### src/rtl/sel_arb_mux_if.sv
// sel_arb_mux_if: channel inputs and registered output handshake bundle.
`timescale 1ns/1ps
interface sel_arb_mux_if #(
   parameter int WIDTH = 5,
   parameter int CH    = 3,
   parameter int SELW  = 2
);
   logic                  mode;
   logic [SELW-1:0]       sel;
   logic [CH-1:0]         in_valid;
   logic [CH*WIDTH-1:0]   in_data;
   logic [CH-1:0]         in_ready;
   logic                  out_valid;
   logic [WIDTH-1:0]      out_data;
   logic [SELW-1:0]       out_ch;
   logic                  out_ready;

   modport master (
      output mode, sel, in_valid, in_data, out_ready,
      input  in_ready, out_valid, out_data, out_ch
   );

   modport slave (
      input  mode, sel, in_valid, in_data, out_ready,
      output in_ready, out_valid, out_data, out_ch
   );
endinterface

### src/rtl/sel_arb_mux.sv
// sel_arb_mux: registered CH:1 selector, explicit or round-robin grant.
// Define SEL_ARB_MUX_CNT_EN to add the 16-bit xfer_cnt transfer counter.
`timescale 1ns/1ps
module sel_arb_mux #(
   parameter int WIDTH = 5,
   parameter int CH    = 3,
   parameter int SELW  = 2
) (
   input  logic         clk,
   input  logic         rst_n,
`ifdef SEL_ARB_MUX_CNT_EN
   output logic [15:0]  xfer_cnt,
`endif
   sel_arb_mux_if.slave bus
);
   localparam int NS = 2**SELW;

   logic [NS-1:0]    vld;
   logic [WIDTH-1:0] dat [NS];
   logic [SELW-1:0]  ptr;
   logic [SELW-1:0]  rr_g;
   logic [SELW-1:0]  ex_g;
   logic [SELW-1:0]  g;
   logic [SELW:0]    idx;
   logic             rr_hit;
   logic             gnt_ok;
   logic             load;
   logic             xfer;
   logic             ov;
   logic [WIDTH-1:0] od;
   logic [SELW-1:0]  oc;

   // Pad channels to the full select range so any code indexes safely.
   always_comb begin
      vld = '0;
      vld[CH-1:0] = bus.in_valid;
      for (int i = 0; i < NS; i++) dat[i] = '0;
      for (int i = 0; i < CH; i++) dat[i] = bus.in_data[i*WIDTH +: WIDTH];
   end

   always_comb begin
      rr_g   = '0;
      rr_hit = 1'b0;
      idx    = '0;
      for (int k = 1; k <= CH; k++) begin
         idx = {1'b0, ptr} + (SELW+1)'(k);
         if (idx >= (SELW+1)'(CH)) idx = idx - (SELW+1)'(CH);
         if (!rr_hit && vld[idx[SELW-1:0]]) begin
            rr_hit = 1'b1;
            rr_g   = idx[SELW-1:0];
         end
      end
   end

   assign ex_g   = ({1'b0, bus.sel} < (SELW+1)'(CH)) ? bus.sel : '0;
   assign g      = bus.mode ? rr_g : ex_g;
   assign gnt_ok = bus.mode ? rr_hit : 1'b1;
   assign load   = !ov || bus.out_ready;
   assign xfer   = load && vld[g];

   always_comb begin
      bus.in_ready = '0;
      for (int i = 0; i < CH; i++)
         bus.in_ready[i] = rst_n && load && gnt_ok && (g == SELW'(i));
   end

   always_ff @(posedge clk or negedge rst_n) begin
      if (!rst_n) begin
         ov  <= 1'b0;
         od  <= '0;
         oc  <= '0;
         ptr <= SELW'(CH-1);
      end else if (load) begin
         ov <= xfer;
         if (xfer) begin
            od <= dat[g];
            oc <= g;
            if (bus.mode) ptr <= g;
         end
      end
   end

`ifdef SEL_ARB_MUX_CNT_EN
   always_ff @(posedge clk or negedge rst_n) begin
      if (!rst_n)    xfer_cnt <= '0;
      else if (xfer) xfer_cnt <= xfer_cnt + 16'd1;
   end
`endif

   assign bus.out_valid = ov;
   assign bus.out_data  = od;
   assign bus.out_ch    = oc;
endmodule

### src/flat_wrapper.sv
// flat-port wrapper written by rule: the top's interface ports become plain ports
module sel_arb_mux_flat 
#(
   parameter int WIDTH = 5,
   parameter int CH    = 3,
   parameter int SELW  = 2
)
  (clk, rst_n, bus_mode, bus_sel, bus_in_valid, bus_in_data, bus_out_ready, bus_in_ready, bus_out_valid, bus_out_data, bus_out_ch);
  sel_arb_mux_if #(.WIDTH(WIDTH), .CH(CH), .SELW(SELW)) bus_i ();
  input  logic clk;
  input  logic rst_n;
  input wire logic [$bits(bus_i.mode)-1:0] bus_mode;
  input wire logic [$bits(bus_i.sel)-1:0] bus_sel;
  input wire logic [$bits(bus_i.in_valid)-1:0] bus_in_valid;
  input wire logic [$bits(bus_i.in_data)-1:0] bus_in_data;
  input wire logic [$bits(bus_i.out_ready)-1:0] bus_out_ready;
  output wire logic [$bits(bus_i.in_ready)-1:0] bus_in_ready;
  output wire logic [$bits(bus_i.out_valid)-1:0] bus_out_valid;
  output wire logic [$bits(bus_i.out_data)-1:0] bus_out_data;
  output wire logic [$bits(bus_i.out_ch)-1:0] bus_out_ch;
  assign bus_i.mode = bus_mode;
  assign bus_i.sel = bus_sel;
  assign bus_i.in_valid = bus_in_valid;
  assign bus_i.in_data = bus_in_data;
  assign bus_i.out_ready = bus_out_ready;
  assign bus_in_ready = bus_i.in_ready;
  assign bus_out_valid = bus_i.out_valid;
  assign bus_out_data = bus_i.out_data;
  assign bus_out_ch = bus_i.out_ch;
  sel_arb_mux #(.WIDTH(WIDTH), .CH(CH), .SELW(SELW)) u_core (.clk(clk), .rst_n(rst_n), .bus(bus_i));
endmodule
### config.mk
export PLATFORM = ihp-sg13g2
export DESIGN_NAME = sel_arb_mux_flat
export DESIGN_NICKNAME = d
export VERILOG_FILES = /design/src/rtl/sel_arb_mux_if.sv /design/src/rtl/sel_arb_mux.sv /design/src/flat_wrapper.sv
export SDC_FILE = /design/constraint.sdc
export NUM_CORES = 1
export LEC_CHECK = 0
export BUFFER_PORTS_ARGS = -buffer_cell sg13g2_buf_2
export CORE_AREA = 25 25 88 91
export DETAILED_ROUTE_END_ITERATION = 8
export DIE_AREA = 0 0 113 116
export GPL_TIMING_DRIVEN = 0
export SKIP_CTS_REPAIR_TIMING = 1
export SLEW_MARGIN = 25
export SYNTH_ARGS = -nofsm -noshare
export SYNTH_HDL_FRONTEND = slang
export SYNTH_SLANG_ARGS = --single-unit
### constraint.sdc
create_clock -name clk -period 1.2 [get_ports clk]
set_input_delay 0.18 -clock clk [delete_from_list [all_inputs] [get_ports clk]]
set_output_delay 0.18 -clock clk [all_outputs]
set_load 0.02 [all_outputs]
[Yosys cells after proc, flatten, opt, wreduce, memory -nomap -nowiden]
Index checks and enable logic that the tools add are counted.
Operators by class
  $add $sub $neg: 6
  $lt $le $gt $ge: 9
  equality and inequality tests: 2
  mux-type cells: 23
  bitwise logic cells: 1
  reduce and logical (&&, ||, !) cells: 15
Operators by type and width (number)
  2-bit 2-to-1 mux: 8
  2-bit by 3-bit < comparator with 1-bit output (second input constant): 4
  5-bit binary-select mux with 2-bit select: 1
  5-bit 2-to-1 mux: 2
  3-bit by 2-bit greater-or-equal comparator with 1-bit output (second input constant): 3
  1-bit binary-select mux with 2-bit select: 4
  1-bit logical AND: 8
  1-bit 2-to-1 mux: 8
  2-bit by 2-bit adder with 3-bit output (second input constant): 2
  2-bit subtractor (second input constant): 3
  2-bit by 1-bit adder with 3-bit output (second input constant): 1
  3-bit greater-or-equal comparator (second input constant): 1
  1-bit logical NOT: 3
  2-bit NOT with 3-bit output: 1
  3-bit AND reduction: 1
  2-bit by 1-bit == test with 1-bit output (second input constant): 1
  2-bit == test (second input constant): 1
  2-bit logical NOT: 1
  2-bit < comparator (second input constant): 1
  2-bit AND reduction: 1
  1-bit logical OR: 1
Word-level totals
  register bits: 10
  input port bits: 24
  output and inout port bits: 11
  word-level logic and storage cells: 60

[Logic depth before layout (Yosys ltp)]
Gate-level depths: netlist of the first run.
  word-level depth: 17
  gate-level depth with buffers: 7
  depth with buffers taken out: 5

[Worst setup path after synthesis of the first run]
No wires, ideal clock.
  kind: register to output
  from: reg u_core.ptr[0]
  to: out bus_in_ready[2]
  data arrival time: 0.887 ns
  required time: 1.020 ns
  setup slack: 0.133 ns
  cell stages (with the launch flop): 6
  buffers on the path: 0
  cell sequence: dfrbpq_1 -> nor2b_1 -> o21ai_1 -> and4_1 -> a21oi_2 -> nor2_1
Between the ends
  word-level cells in the longest chain between the ends: 15
  elaborated cells between the ends (all ways): 33
  classes of those cells: 6 x add/sub; 3 x order compare; 1 x eq/ne; 17 x mux; 6 x reduce/logical
Ends and longest elaborated chain
  start, declared: RTL line sel_arb_mux.sv:20  | logic [SELW-1:0] ptr;
  start signal, assigned: RTL line sel_arb_mux.sv:72  | ptr <= SELW'(CH-1);
  start signal, assigned: RTL line sel_arb_mux.sv:78  | if (bus.mode) ptr <= g;
  2-bit by 1-bit adder with 3-bit output: RTL line sel_arb_mux.sv:46  | idx = {1'b0, ptr} + (SELW+1)'(k);
  3-bit by 2-bit greater-or-equal comparator with 1-bit output or 2-bit subtractor (tied branches): RTL line sel_arb_mux.sv:47  | if (idx >= (SELW+1)'(CH)) idx = idx - (SELW+1)'(CH);
  2-bit 2-to-1 mux: RTL line sel_arb_mux.sv:47
  1-bit binary-select mux with 2-bit select: RTL line sel_arb_mux.sv:48  | if (!rr_hit && vld[idx[SELW-1:0]]) begin
  1-bit 2-to-1 mux (not written as such): RTL line sel_arb_mux.sv:48
  1-bit 2-to-1 mux: RTL line sel_arb_mux.sv:48
  1-bit logical NOT: RTL line sel_arb_mux.sv:48
  1-bit logical AND: RTL line sel_arb_mux.sv:48
  1-bit 2-to-1 mux: RTL line sel_arb_mux.sv:48
  1-bit logical NOT: RTL line sel_arb_mux.sv:48
  1-bit logical AND: RTL line sel_arb_mux.sv:48
  2-bit 2-to-1 mux or 1-bit 2-to-1 mux (tied branches): RTL line sel_arb_mux.sv:48
  2-bit 2-to-1 mux or 1-bit 2-to-1 mux (tied branches): RTL line sel_arb_mux.sv:56, sel_arb_mux.sv:57
  2-bit == test or 1-bit logical AND (tied branches): RTL line sel_arb_mux.sv:64  | bus.in_ready[i] = rst_n && load && gnt_ok && (g == SELW'(i));
  1-bit logical AND (*): RTL line sel_arb_mux.sv:64
  end, declared: RTL line flat_wrapper.sv:17  | output wire logic [$bits(bus_i.in_ready)-1:0] bus_in_ready;
Mark *: on every way between the ends. The rest lies on a longest branch, timed or not. The select of a mux whose other input is x is not followed.

[Worst setup path in the final report of the first run]
Same ends and word-level chain as after synthesis.

==> impl_results.md, run 1 <==
* RSZ-0062 raised after global routing: yes
* Cells after Synth at about 130
* FF-to-FF Start: u_core.bus.out_valid$_DFFE_PN0P_
* End of the critical path: bus_in_ready[2]
* Fin cells at between 150 and 200
* Area Overhead vs Synth at 32.5%
* GRT Residual Overflow at 0
* Mean Syn Cell Area at roughly 12 um2
* Syn. warnings at 1
* Power per standard cell area at ~550 mW/mm2
* Slew Viols, Final at 0
* Syn nets at 150
* P_leak at between 0.1 and 0.15 uW
* Post-synthesis register bit count at 10
* Die H at roughly 120 um
* WS Path Type: reg -> out
* Post-Route WL at 4260 um
* Tightest Pin Transition at ~210 ps
* F_max at 850 MHz
* Top_reg_cell synth: dfrbpq_1
* Cell variety after synth at 24
* Initial antenna violation count at 0
* Clock Skew at between 1.5 and 2 ps
* Vias at ~1000
* Most frequent cells in the layout: 42 x buf_2, 20 x nor2_1, 18 x o21ai_1, 15 x nand4_1
* PortBufs at 34
* Post-layout util at 0.505
* Routed Antenna Nets at 0
* Die W at ~110 um
* End of the worst register-to-register path: u_core.bus.out_data[2]$_DFFE_PN0P_
* Share of cells above drive strength 1 at 0.343
* Most common cell after layout, fill and taps aside: buf_2
* Clock buffer depth at 2
* Pin count of the biggest net entering global routing at 9
* H-tree levels at 1
* Worst hold slack at about 210 ps
* Worst vdd ir at about 2.2 mV
* # DRC at 0
* Number of vias per cell at 5.99
* Worst-path clk slew at roughly 60 ps
* Setup ws final at approximately 24 ps
* Multi-input combinational cell area at 922 um2
* Boundary pin count at 35
* Final Cycle Share at 0.980
* Maxcap violations at 0
* Reg2Reg Depth at 7
* ANT cells at 0
* Tmin final at roughly 1200 ps
* Post-DR wirelength/cell at around 24 um
* Arr. time, crit path at 1000 ps
* Finish-stage setup viols at 0
* Sequential fraction of the synthesis area at 0.320
* FF/Latch Area at ~490 um2
* Worst R2R Setup Slack at approximately 160 ps
* Worst Hold Class: in -> async
* Core Region at 0.00401 mm2
* Syn Std Cell Area at about 0.0015 mm2
* Worst path max stage delay at about 230 ps
* All-Layer GR Usage at 0.0438
* Fillers at about 280
* Slowest CP cell: dfrbpq_2
* Setup WS pre-CTS at -224 ps
* Data required time of the critical path at 1020 ps
* Top-area cell type share of the netlist area at 0.320
* Cell taking the most area after synthesis: dfrbpq_1
* Clock Latency Late Sink at about 160 ps
* CTS Root Cell: buf_2
* TritonCTS clock tree: built
* CTS buffer count at 3
* Initial Util at 0.381
* Tapcell count at 0
* HPWL after detailed placement at 3560 um
* Final Hold Vio Count at 0
* Crit path cell chain: nor2b_1 > o21ai_1 > and4_1 > a21oi_2 > nor2_1 > buf_2
* Setup crit start: u_core.ptr[0]$_DFFE_PN0P_
* Drt first-iter violations at 91
* Max-fanout violation count at 0
* Status: completed
* Die Area at 0.0131 mm2
* Final nets at 201
* Global-route wire length before repair at approximately 6400 um
* Gp weighted congestion at 0.483
* CP Max Fanout at 6
* Slew HR at 0.916
* Vias in the first global route at between 900 and 1000
* Clk sinks at 10
* Top post-synthesis cells by area: dfrbpq_1 32%, nand4_1 11%, o21ai_1 11%
* Placed insts at between 150 and 200
* Startpoint types: flop
* FP Rows at 17
* Setup crit end kind: primary output
* Drt pass-1 iters at 4
==> routing by layer <==
layer / track usage / vias to the layer above / wire length (um)
Metal4: 0 / 0 / 206
Metal3: 0.0616 / 41 / 1750
Metal2: 0.119 / 463 / 2300
Metal1: - / 544 / -
Metal5: 0 / - / 0
==> area by class of cell <==
type                    instances  share of cell area
inverters                      12              0.0358
multi-input cells              98               0.455
repair buffers                 46               0.216
plain buffers                   6              0.0367
clock buffers                   3              0.0134
flip-flops and latches         10               0.244
==> cells by family (layout without fill, tap and decap cells) <==
kind of cell	Yosys count	count (layout)	share of synthesized area
simple gates	65	65	0.386
compound gates	33	33	0.208
buf+inv	18	67	0.0866
flops	10	10	0.320
==> cells in the mapped netlist (3+ instances only) <==
library cell	count
nand2_1	10
nor2b_1	3
nand2b_1	4
o21ai_1	18
nor2_1	21
nand4_1	15
buf_2	4
a21oi_1	11
inv_1	11
dfrbpq_1	10
==> critical path: cells and delay by family, from the launching register on <==
family | cells | cell delay, ps
simple gates | 3 | 310
flops | 1 | 230
compound gates | 2 | 180
buf+inv | 1 | 120
==> how the worst min path moves through the flow <==
stage | startpoint | to | cells after the start | slack (ps)
CTS | rst_n | u_core.bus.out_data[2]$_DFFE_PN0P_ | 1 | 210
global route | rst_n | u_core.ptr[1]$_DFFE_PN1P_ | 1 | 210
detailed placement | u_core.bus.out_data[4]$_DFFE_PN0P_ | u_core.bus.out_data[4]$_DFFE_PN0P_ | 2 | 280
global placement | u_core.bus.out_ch[0]$_DFFE_PN0P_ | u_core.bus.out_ch[0]$_DFFE_PN0P_ | 2 | 270
floorplan | rst_n | u_core.bus.out_ch[0]$_DFFE_PN0P_ | 0 | 280
finish | rst_n | u_core.ptr[1]$_DFFE_PN1P_ | 1 | 210
==> per-stage QoR <==
step	power, uW	area [um2]	TNS, ps
detailed placement	965	1870	-1510
floorplan	812	1530	0
global placement	953	1840	-79.7
finish	1120	2030	0
CTS	1080	1900	-662
global route	1180	2030	-53.7
==> power breakdown <==
part           total (uW)  switching [uW]  internal (uW)
Combinational         402             227            174
Sequential            598            39.1            559
Clock                 117            67.5           49.7
==> registers in the layout, indices dropped and copies added (netlist names) <==
name                  count
u_core.bus.out_ch         2
u_core.bus.out_data       5
u_core.bus.out_valid      1
u_core.ptr                2
No activity file was read; power rests on OpenSTA's default activity.
==> run 2, diff against run 1 <==
- CTS_BUF_LIST: not set -> sg13g2_buf_16
- clock period: 1.2 -> 1.4 ns (I/O delays scaled with it)
==> run 2 against run 1 <==
  * Flip-flop and latch count did not move
  * Sequential power fell by 14%
  * Count of clock-buffer cells in the layout did not move
==> impl_results.md, run 2 (synthesis results as in run 1) <==
* Status: completed
* Routed Antenna Nets at 0 (unchanged)
* Drt first-iter violations at 64 (-30%)
* Die Area at 0.0131 mm2 (unchanged)
* # DRC at 0 (unchanged)
* Worst vdd ir at 2.51 mV (+15%)
* Post-layout util at 0.513 (+0.00724)
* Finish-stage setup viols at 0 (unchanged)
* Worst R2R Setup Slack at 350 ps (+190 ps)
* Worst hold slack at 282 ps (+70.4 ps)
* Tightest Pin Transition at 213 ps (+1.65 ps)
* CP most frequent cell: buf_2
* Tmin final at roughly 1300 ps
* CP bufs+invs at 7 (+6)
* Initial antenna violation count at 0 (unchanged)
* Most frequent cells in the layout: 40 x buf_2, 21 x nor2_1, 18 x o21ai_1, 15 x nand4_1, 11 x inv_1
* Final Hold Vio Count at 0 (unchanged)
* Fillers at 268 (-2.9%)
* Number of vias per cell at 5.88 (-1.8%)
* Clock Latency Late Sink at 120 ps (-40 ps)
* RSZ-0062 raised after global routing: no
* Clock Skew at 0.451 ps (-1.23 ps)
* Clk sinks at 10 (unchanged)
* CTS Root Cell: buf_16
* Crit path cell chain: buf_2 > buf_2 > buf_2 > inv_2 > buf_4 > buf_4 > a21oi_2 > nor2_1 > buf_2
* H-tree levels at 1 (unchanged)
* Max-fanout violation count at 0 (unchanged)
* Tapcell count at 0 (unchanged)
* Worst Hold Class: reg -> reg
* Die H at 116 um (unchanged)
* F_max at a little under 800 MHz
* Final nets at 198 (-1.5%)
* Maxcap violations at 0 (unchanged)
* Startpoint types: input port
* Boundary pin count at 35 (unchanged)
* Post-Route WL at 4220 um (-0.80%)
* ANT cells at 0 (unchanged)
* Metal4 wire length at 100 um (-51%)
* CP Max Fanout at 8 (+2)
* Vias in the first global route at 985 (+1.0%)
* Arr. time, crit path at 1080 ps (+80 ps)
* Data required time of the critical path at 1190 ps (+170 ps)
* Die W at 113 um (unchanged)
* Area Overhead vs Synth at 34.4%
* GRT Residual Overflow at 0 (unchanged)
* Initial Util at 0.381 (unchanged)
* P_leak at 0.129 uW (+0.44%)
* Slowest CP cell: buf_2
* Slew Viols, Final at 0 (unchanged)
* CTS buffer count at 3 (unchanged)
* Worst-path clk slew at 20 ps (-40 ps)
* CP top delay family: buffers and inverters
* PortBufs at 34 (unchanged)
* Vias at 1012 (-3.4%)
* Metal3 wire length at 1760 um (+0.29%)
* Routed length on Metal2 at 2370 um (+2.9%)
* All-Layer GR Usage at 0.0448 (+0.00102)
* Share of cells above drive strength 1 at 0.314 (-0.0289)
* Drt pass-1 iters at 4 (unchanged)
* TritonCTS clock tree: built
* Core Region at 0.00401 mm2 (unchanged)
* Largest register FFs at 5 (unchanged)
* Power per standard cell area at 598 mW/mm2 (+8.6%)
* WS Path Type: in -> out
* Global-route wire length before repair at 6470 um (+1.0%)
* Gp weighted congestion at 0.483 (unchanged)
* Clock buffer depth at 2 (unchanged)
* Setup crit end kind: primary output
* FP Rows at 17 (unchanged)
* Most common cell after layout, fill and taps aside: buf_2
* Slew HR at 0.915 (about the same)
* Pin count of the biggest net entering global routing at 9 (unchanged)
* Post-DR wirelength/cell at 24.6 um (+0.93%)
* Final Cycle Share at 0.918
* Worst path max stage delay at 120 ps (-110 ps)
* HPWL after detailed placement at 3560 um (unchanged)
==> run 2: cell types whose count changed in the layout (fill, tap and decap cells not counted) <==
cell and change:
buf_16 +3, buf_8 -3, buf_1 -2, buf_2 -2
dfrbpq_1 +2, dfrbpq_2 -2, buf_4 +1, inv_1 +1
inv_4 -1, nand2b_1 +1, nand2b_2 -1, nor2_1 +1
nor2_2 -1
==> run 2: area by class of cell <==
type / count / area [um2] / share of cell area
plain buffers: 6 / 65.3 / 0.0318
clock buffers: 3 / 136 / 0.0662
inverters: 12 / 67.1 / 0.0327
multi-input cells: 98 / 913 / 0.444
flip-flops and latches: 10 / 490 / 0.238
repair buffers: 43 / 385 / 0.187
==> run 2: per-stage QoR <==
stage	setup TNS (ps)	total power [uW]	cells	setup slack [ps]	instance area (um2)
CTS	-138	1230	168	-86.3	2010
detailed placement	-177	827	165	-83.8	1870
finish	0	1230	172	115	2060
global route	0	1290	172	34.0	2060
floorplan	0	696	126	299	1530
global placement	0	817	160	60.3	1840
==> run 2: final timing paths <==
path	from	cells past startpoint	endpoint
worst max-delay path	bus_mode	9	bus_in_ready[1]
worst min-delay path	u_core.bus.out_data[3]$_DFFE_PN0P_	2	u_core.bus.out_data[3]$_DFFE_PN0P_
worst max register to register	u_core.ptr[0]$_DFFE_PN0P_	6	u_core.bus.out_data[0]$_DFFE_PN0P_
worst min register to register	u_core.bus.out_data[3]$_DFFE_PN0P_	2	u_core.bus.out_data[3]$_DFFE_PN0P_
max in group asynchronous	rst_n	2	u_core.bus.out_valid$_DFFE_PN0P_
min in group asynchronous	rst_n	1	u_core.bus.out_data[2]$_DFFE_PN0P_
==> run 2: where the power goes <==
part	total (uW)	switching [uW]	internal (uW)
sequential	514	34.8	479
combinational	319	186	133
clock	397	85.5	311
==> run 2: routing by layer <==
metal / GRT usage / part of all wire / vias to the layer above
Metal1: - / - / 537
Metal2: 0.120 / 0.56 / 445
Metal3: 0.0647 / 0.42 / 30
Metal4: 0 / 0.024 / 0
Metal5: 0 / 0 / -
==> run 2: worst min-delay path, cell delays in order (launching register included) <==
cell and delay (ps):
dfrbpq_1 170, nand2_1 40, o21ai_1 40
==> run 3, diff against run 2 <==
- RECOVER_POWER: not set -> 50
- SLEW_MARGIN: 25 -> 20
- clock period: 1.4 -> 1.7 ns (I/O delays scaled with it)
==> run 3 against run 2 <==
  * Clock skew about the same
  * Non-clock buffer count decreased by 4
  * Clock power decreased by 18%
  * Register-to-register slack improved by 200 ps
  * Combinational power decreased by 22%
  * Sequential share of layout area increased by 0.67 points
  * Flip-flop and latch count unchanged
  * Design area decreased by 2.7%
  * Core utilization decreased by 1.4 points
  * Sequential power decreased by 18%
  * First-iteration DRC count increased by 6.3%
  * Critical endpoint unchanged
==> impl_results.md, run 3 (synthesis results as in run 1) <==
* CTS buffer count at 3 (unchanged)
* Crit path cell chain: buf_2 > buf_2 > buf_1 > inv_2 > buf_4 > buf_1 > a21oi_1 > nor2_1 > buf_2
* Pin count of the biggest net entering global routing at 9 (unchanged)
* Die Area at 0.0131 mm2 (unchanged)
* Final Hold Vio Count at 0 (unchanged)
* Finish-stage setup viols at 0 (unchanged)
* F_max at 633 MHz
* Max-fanout violation count at 0 (unchanged)
* Slew Viols, Final at 0 (unchanged)
* Drt pass-1 iters at 4 (unchanged)
* Die H at 116 um (unchanged)
* Area Overhead vs Synth at 30.7%
* TritonCTS clock tree: built
* Power per standard cell area at 499 mW/mm2 (-17%)
* Drt first-iter violations at 68 (+6.3%)
* Number of vias per cell at 5.97 (+1.5%)
* Tightest Pin Transition at 366 ps (+152 ps)
* RSZ-0062 raised after global routing: no
* Clk sinks at 10 (unchanged)
* ANT cells at 0 (unchanged)
* HPWL after detailed placement at 3560 um (unchanged)
* Worst-path clk slew at 20 ps (about the same)
* Slew HR at 0.854 (-0.0608)
* Vias at 1003 (-0.89%)
* Core Region at 0.00401 mm2 (unchanged)
* # DRC at 0 (unchanged)
* Final instance area at 0.00200 mm2 (-2.7%)
* Clock Latency Late Sink at 120 ps (about the same)
* Routed Antenna Nets at 0 (unchanged)
* Area post-placement at 0.00187 mm2 (unchanged)
* Tmin final at 1580 ps
* H-tree levels at 1 (unchanged)
* Boundary pin count at 35 (unchanged)
* Post-DR wirelength/cell at 25.0 um (+1.7%)
* Share of cells above drive strength 1 at 0.262 (-0.0520)
* Worst vdd ir at 2.09 mV (-17%)
* Status: completed
* Gp weighted congestion at 0.483 (unchanged)
* WS Path Type: in -> out
* Global-route wire length before repair at 6470 um (unchanged)
* Final Cycle Share at 0.930
* Data required time of the critical path at 1440 ps (+250 ps)
* Clock Skew at 0.350 ps (-0.102 ps)
* Setup crit end kind: primary output
* CTS Root Cell: buf_16
* P_leak at 0.131 uW (+1.7%)
* Worst hold slack at 281 ps (-1.09 ps)
* Worst path max stage delay at 180 ps (+60 ps)
* Die W at 113 um (unchanged)
* Clock buffer depth at 2 (unchanged)
* Arr. time, crit path at 1330 ps (+250 ps)
* Metal4 wire length at 72 um (-28%)
* Setup ws final at 120 ps (+4.95 ps)
* Tapcell count at 0 (unchanged)
* Post-Route WL at 4200 um (-0.66%)
* CP Max Fanout at 8 (unchanged)
* Final nets at 194 (-2.0%)
* Vias in the first global route at 985 (unchanged)
* CP most frequent cell: buf_2
* Initial Util at 0.381 (unchanged)
* Most common cell after layout, fill and taps aside: buf_2
* Initial antenna violation count at 0 (unchanged)
* Post-layout util at 0.499 (-0.0140)
* Setup WS pre-CTS at 126 ps (+210 ps)
* FP Rows at 17 (unchanged)
* Setup TNS at 0 ps (unchanged)
* Largest register FFs at 5 (unchanged)
* GRT Residual Overflow at 0 (unchanged)
* Routed length on Metal2 at 2330 um (-1.6%)
* Worst Hold Class: reg -> reg
* Metal3 wire length at 1790 um (+2.2%)
* PortBufs at 34 (unchanged)
* Maxcap violations at 0 (unchanged)
* Most frequent cells in the layout: 32 x buf_2, 21 x nor2_1, 18 x o21ai_1, 15 x nand4_1
* Startpoint types: input port
* All-Layer GR Usage at 0.0448 (unchanged)
* Slowest CP cell: buf_1
-- run 3: changes by cell type in the layout (fill, tap and decap cells not counted) --
| cell | before | now |
|---|---|---|
| a21oi_1 | 10 | 11 |
| a21oi_2 | 3 | 2 |
| buf_1 | 6 | 11 |
| buf_2 | 40 | 32 |
| buf_4 | 3 | 2 |
-- run 3: per-layer routing --
| layer | vias up | global-route usage | part of all wire |
|---|---|---|---|
| Metal1 | 528 | - | - |
| Metal2 | 460 | 0.120 | 0.56 |
| Metal3 | 15 | 0.0647 | 0.43 |
| Metal4 | 0 | 0 | 0.017 |
| Metal5 | - | 0 | 0 |
-- run 3: path summary, 6_finish.rpt --
check                                                   start                                 end  slack (ps)  cells after the start
max                                                  bus_mode                     bus_in_ready[1]         120                      9
min                        u_core.bus.out_data[0]$_DFFE_PN0P_  u_core.bus.out_data[0]$_DFFE_PN0P_         280                      2
max reg2reg                         u_core.ptr[0]$_DFFE_PN0P_    u_core.bus.out_ch[1]$_DFFE_PN0P_         550                      5
min reg2reg                u_core.bus.out_data[0]$_DFFE_PN0P_  u_core.bus.out_data[0]$_DFFE_PN0P_         280                      2
max in group asynchronous                               rst_n    u_core.bus.out_valid$_DFFE_PN0P_        1040                      2
min in group asynchronous                               rst_n  u_core.bus.out_data[2]$_DFFE_PN0P_         370                      1
-- run 3: layout make-up --
type	count	area [um2]
multi-input combinational	98	907
timing repair buffer	39	334
buffer	6	65.3
fill	272	2010
inverter	12	67.1
sequential	10	490
clock buffer	3	136
-- run 3: power by group --
group | switching, uW | internal [uW]
Clock | 70.3 | 256
Sequential | 28.4 | 394
Combinational | 151 | 97.6
-- run 3: worst max-delay path: cells and delay by family --
family	cells	cell delay (ps)
AND/OR/NAND/NOR	1	90
buffers and inverters	7	840
AO/OA/AOI/OAI	1	140
-- run 3: through the flow --
stage	std cells	total power, uW
6_report	168	999
5_1_grt	168	1050
4_1_cts	168	1010
3_5_place_dp	165	681
3_3_place_gp	160	672
2_1_floorplan	126	573
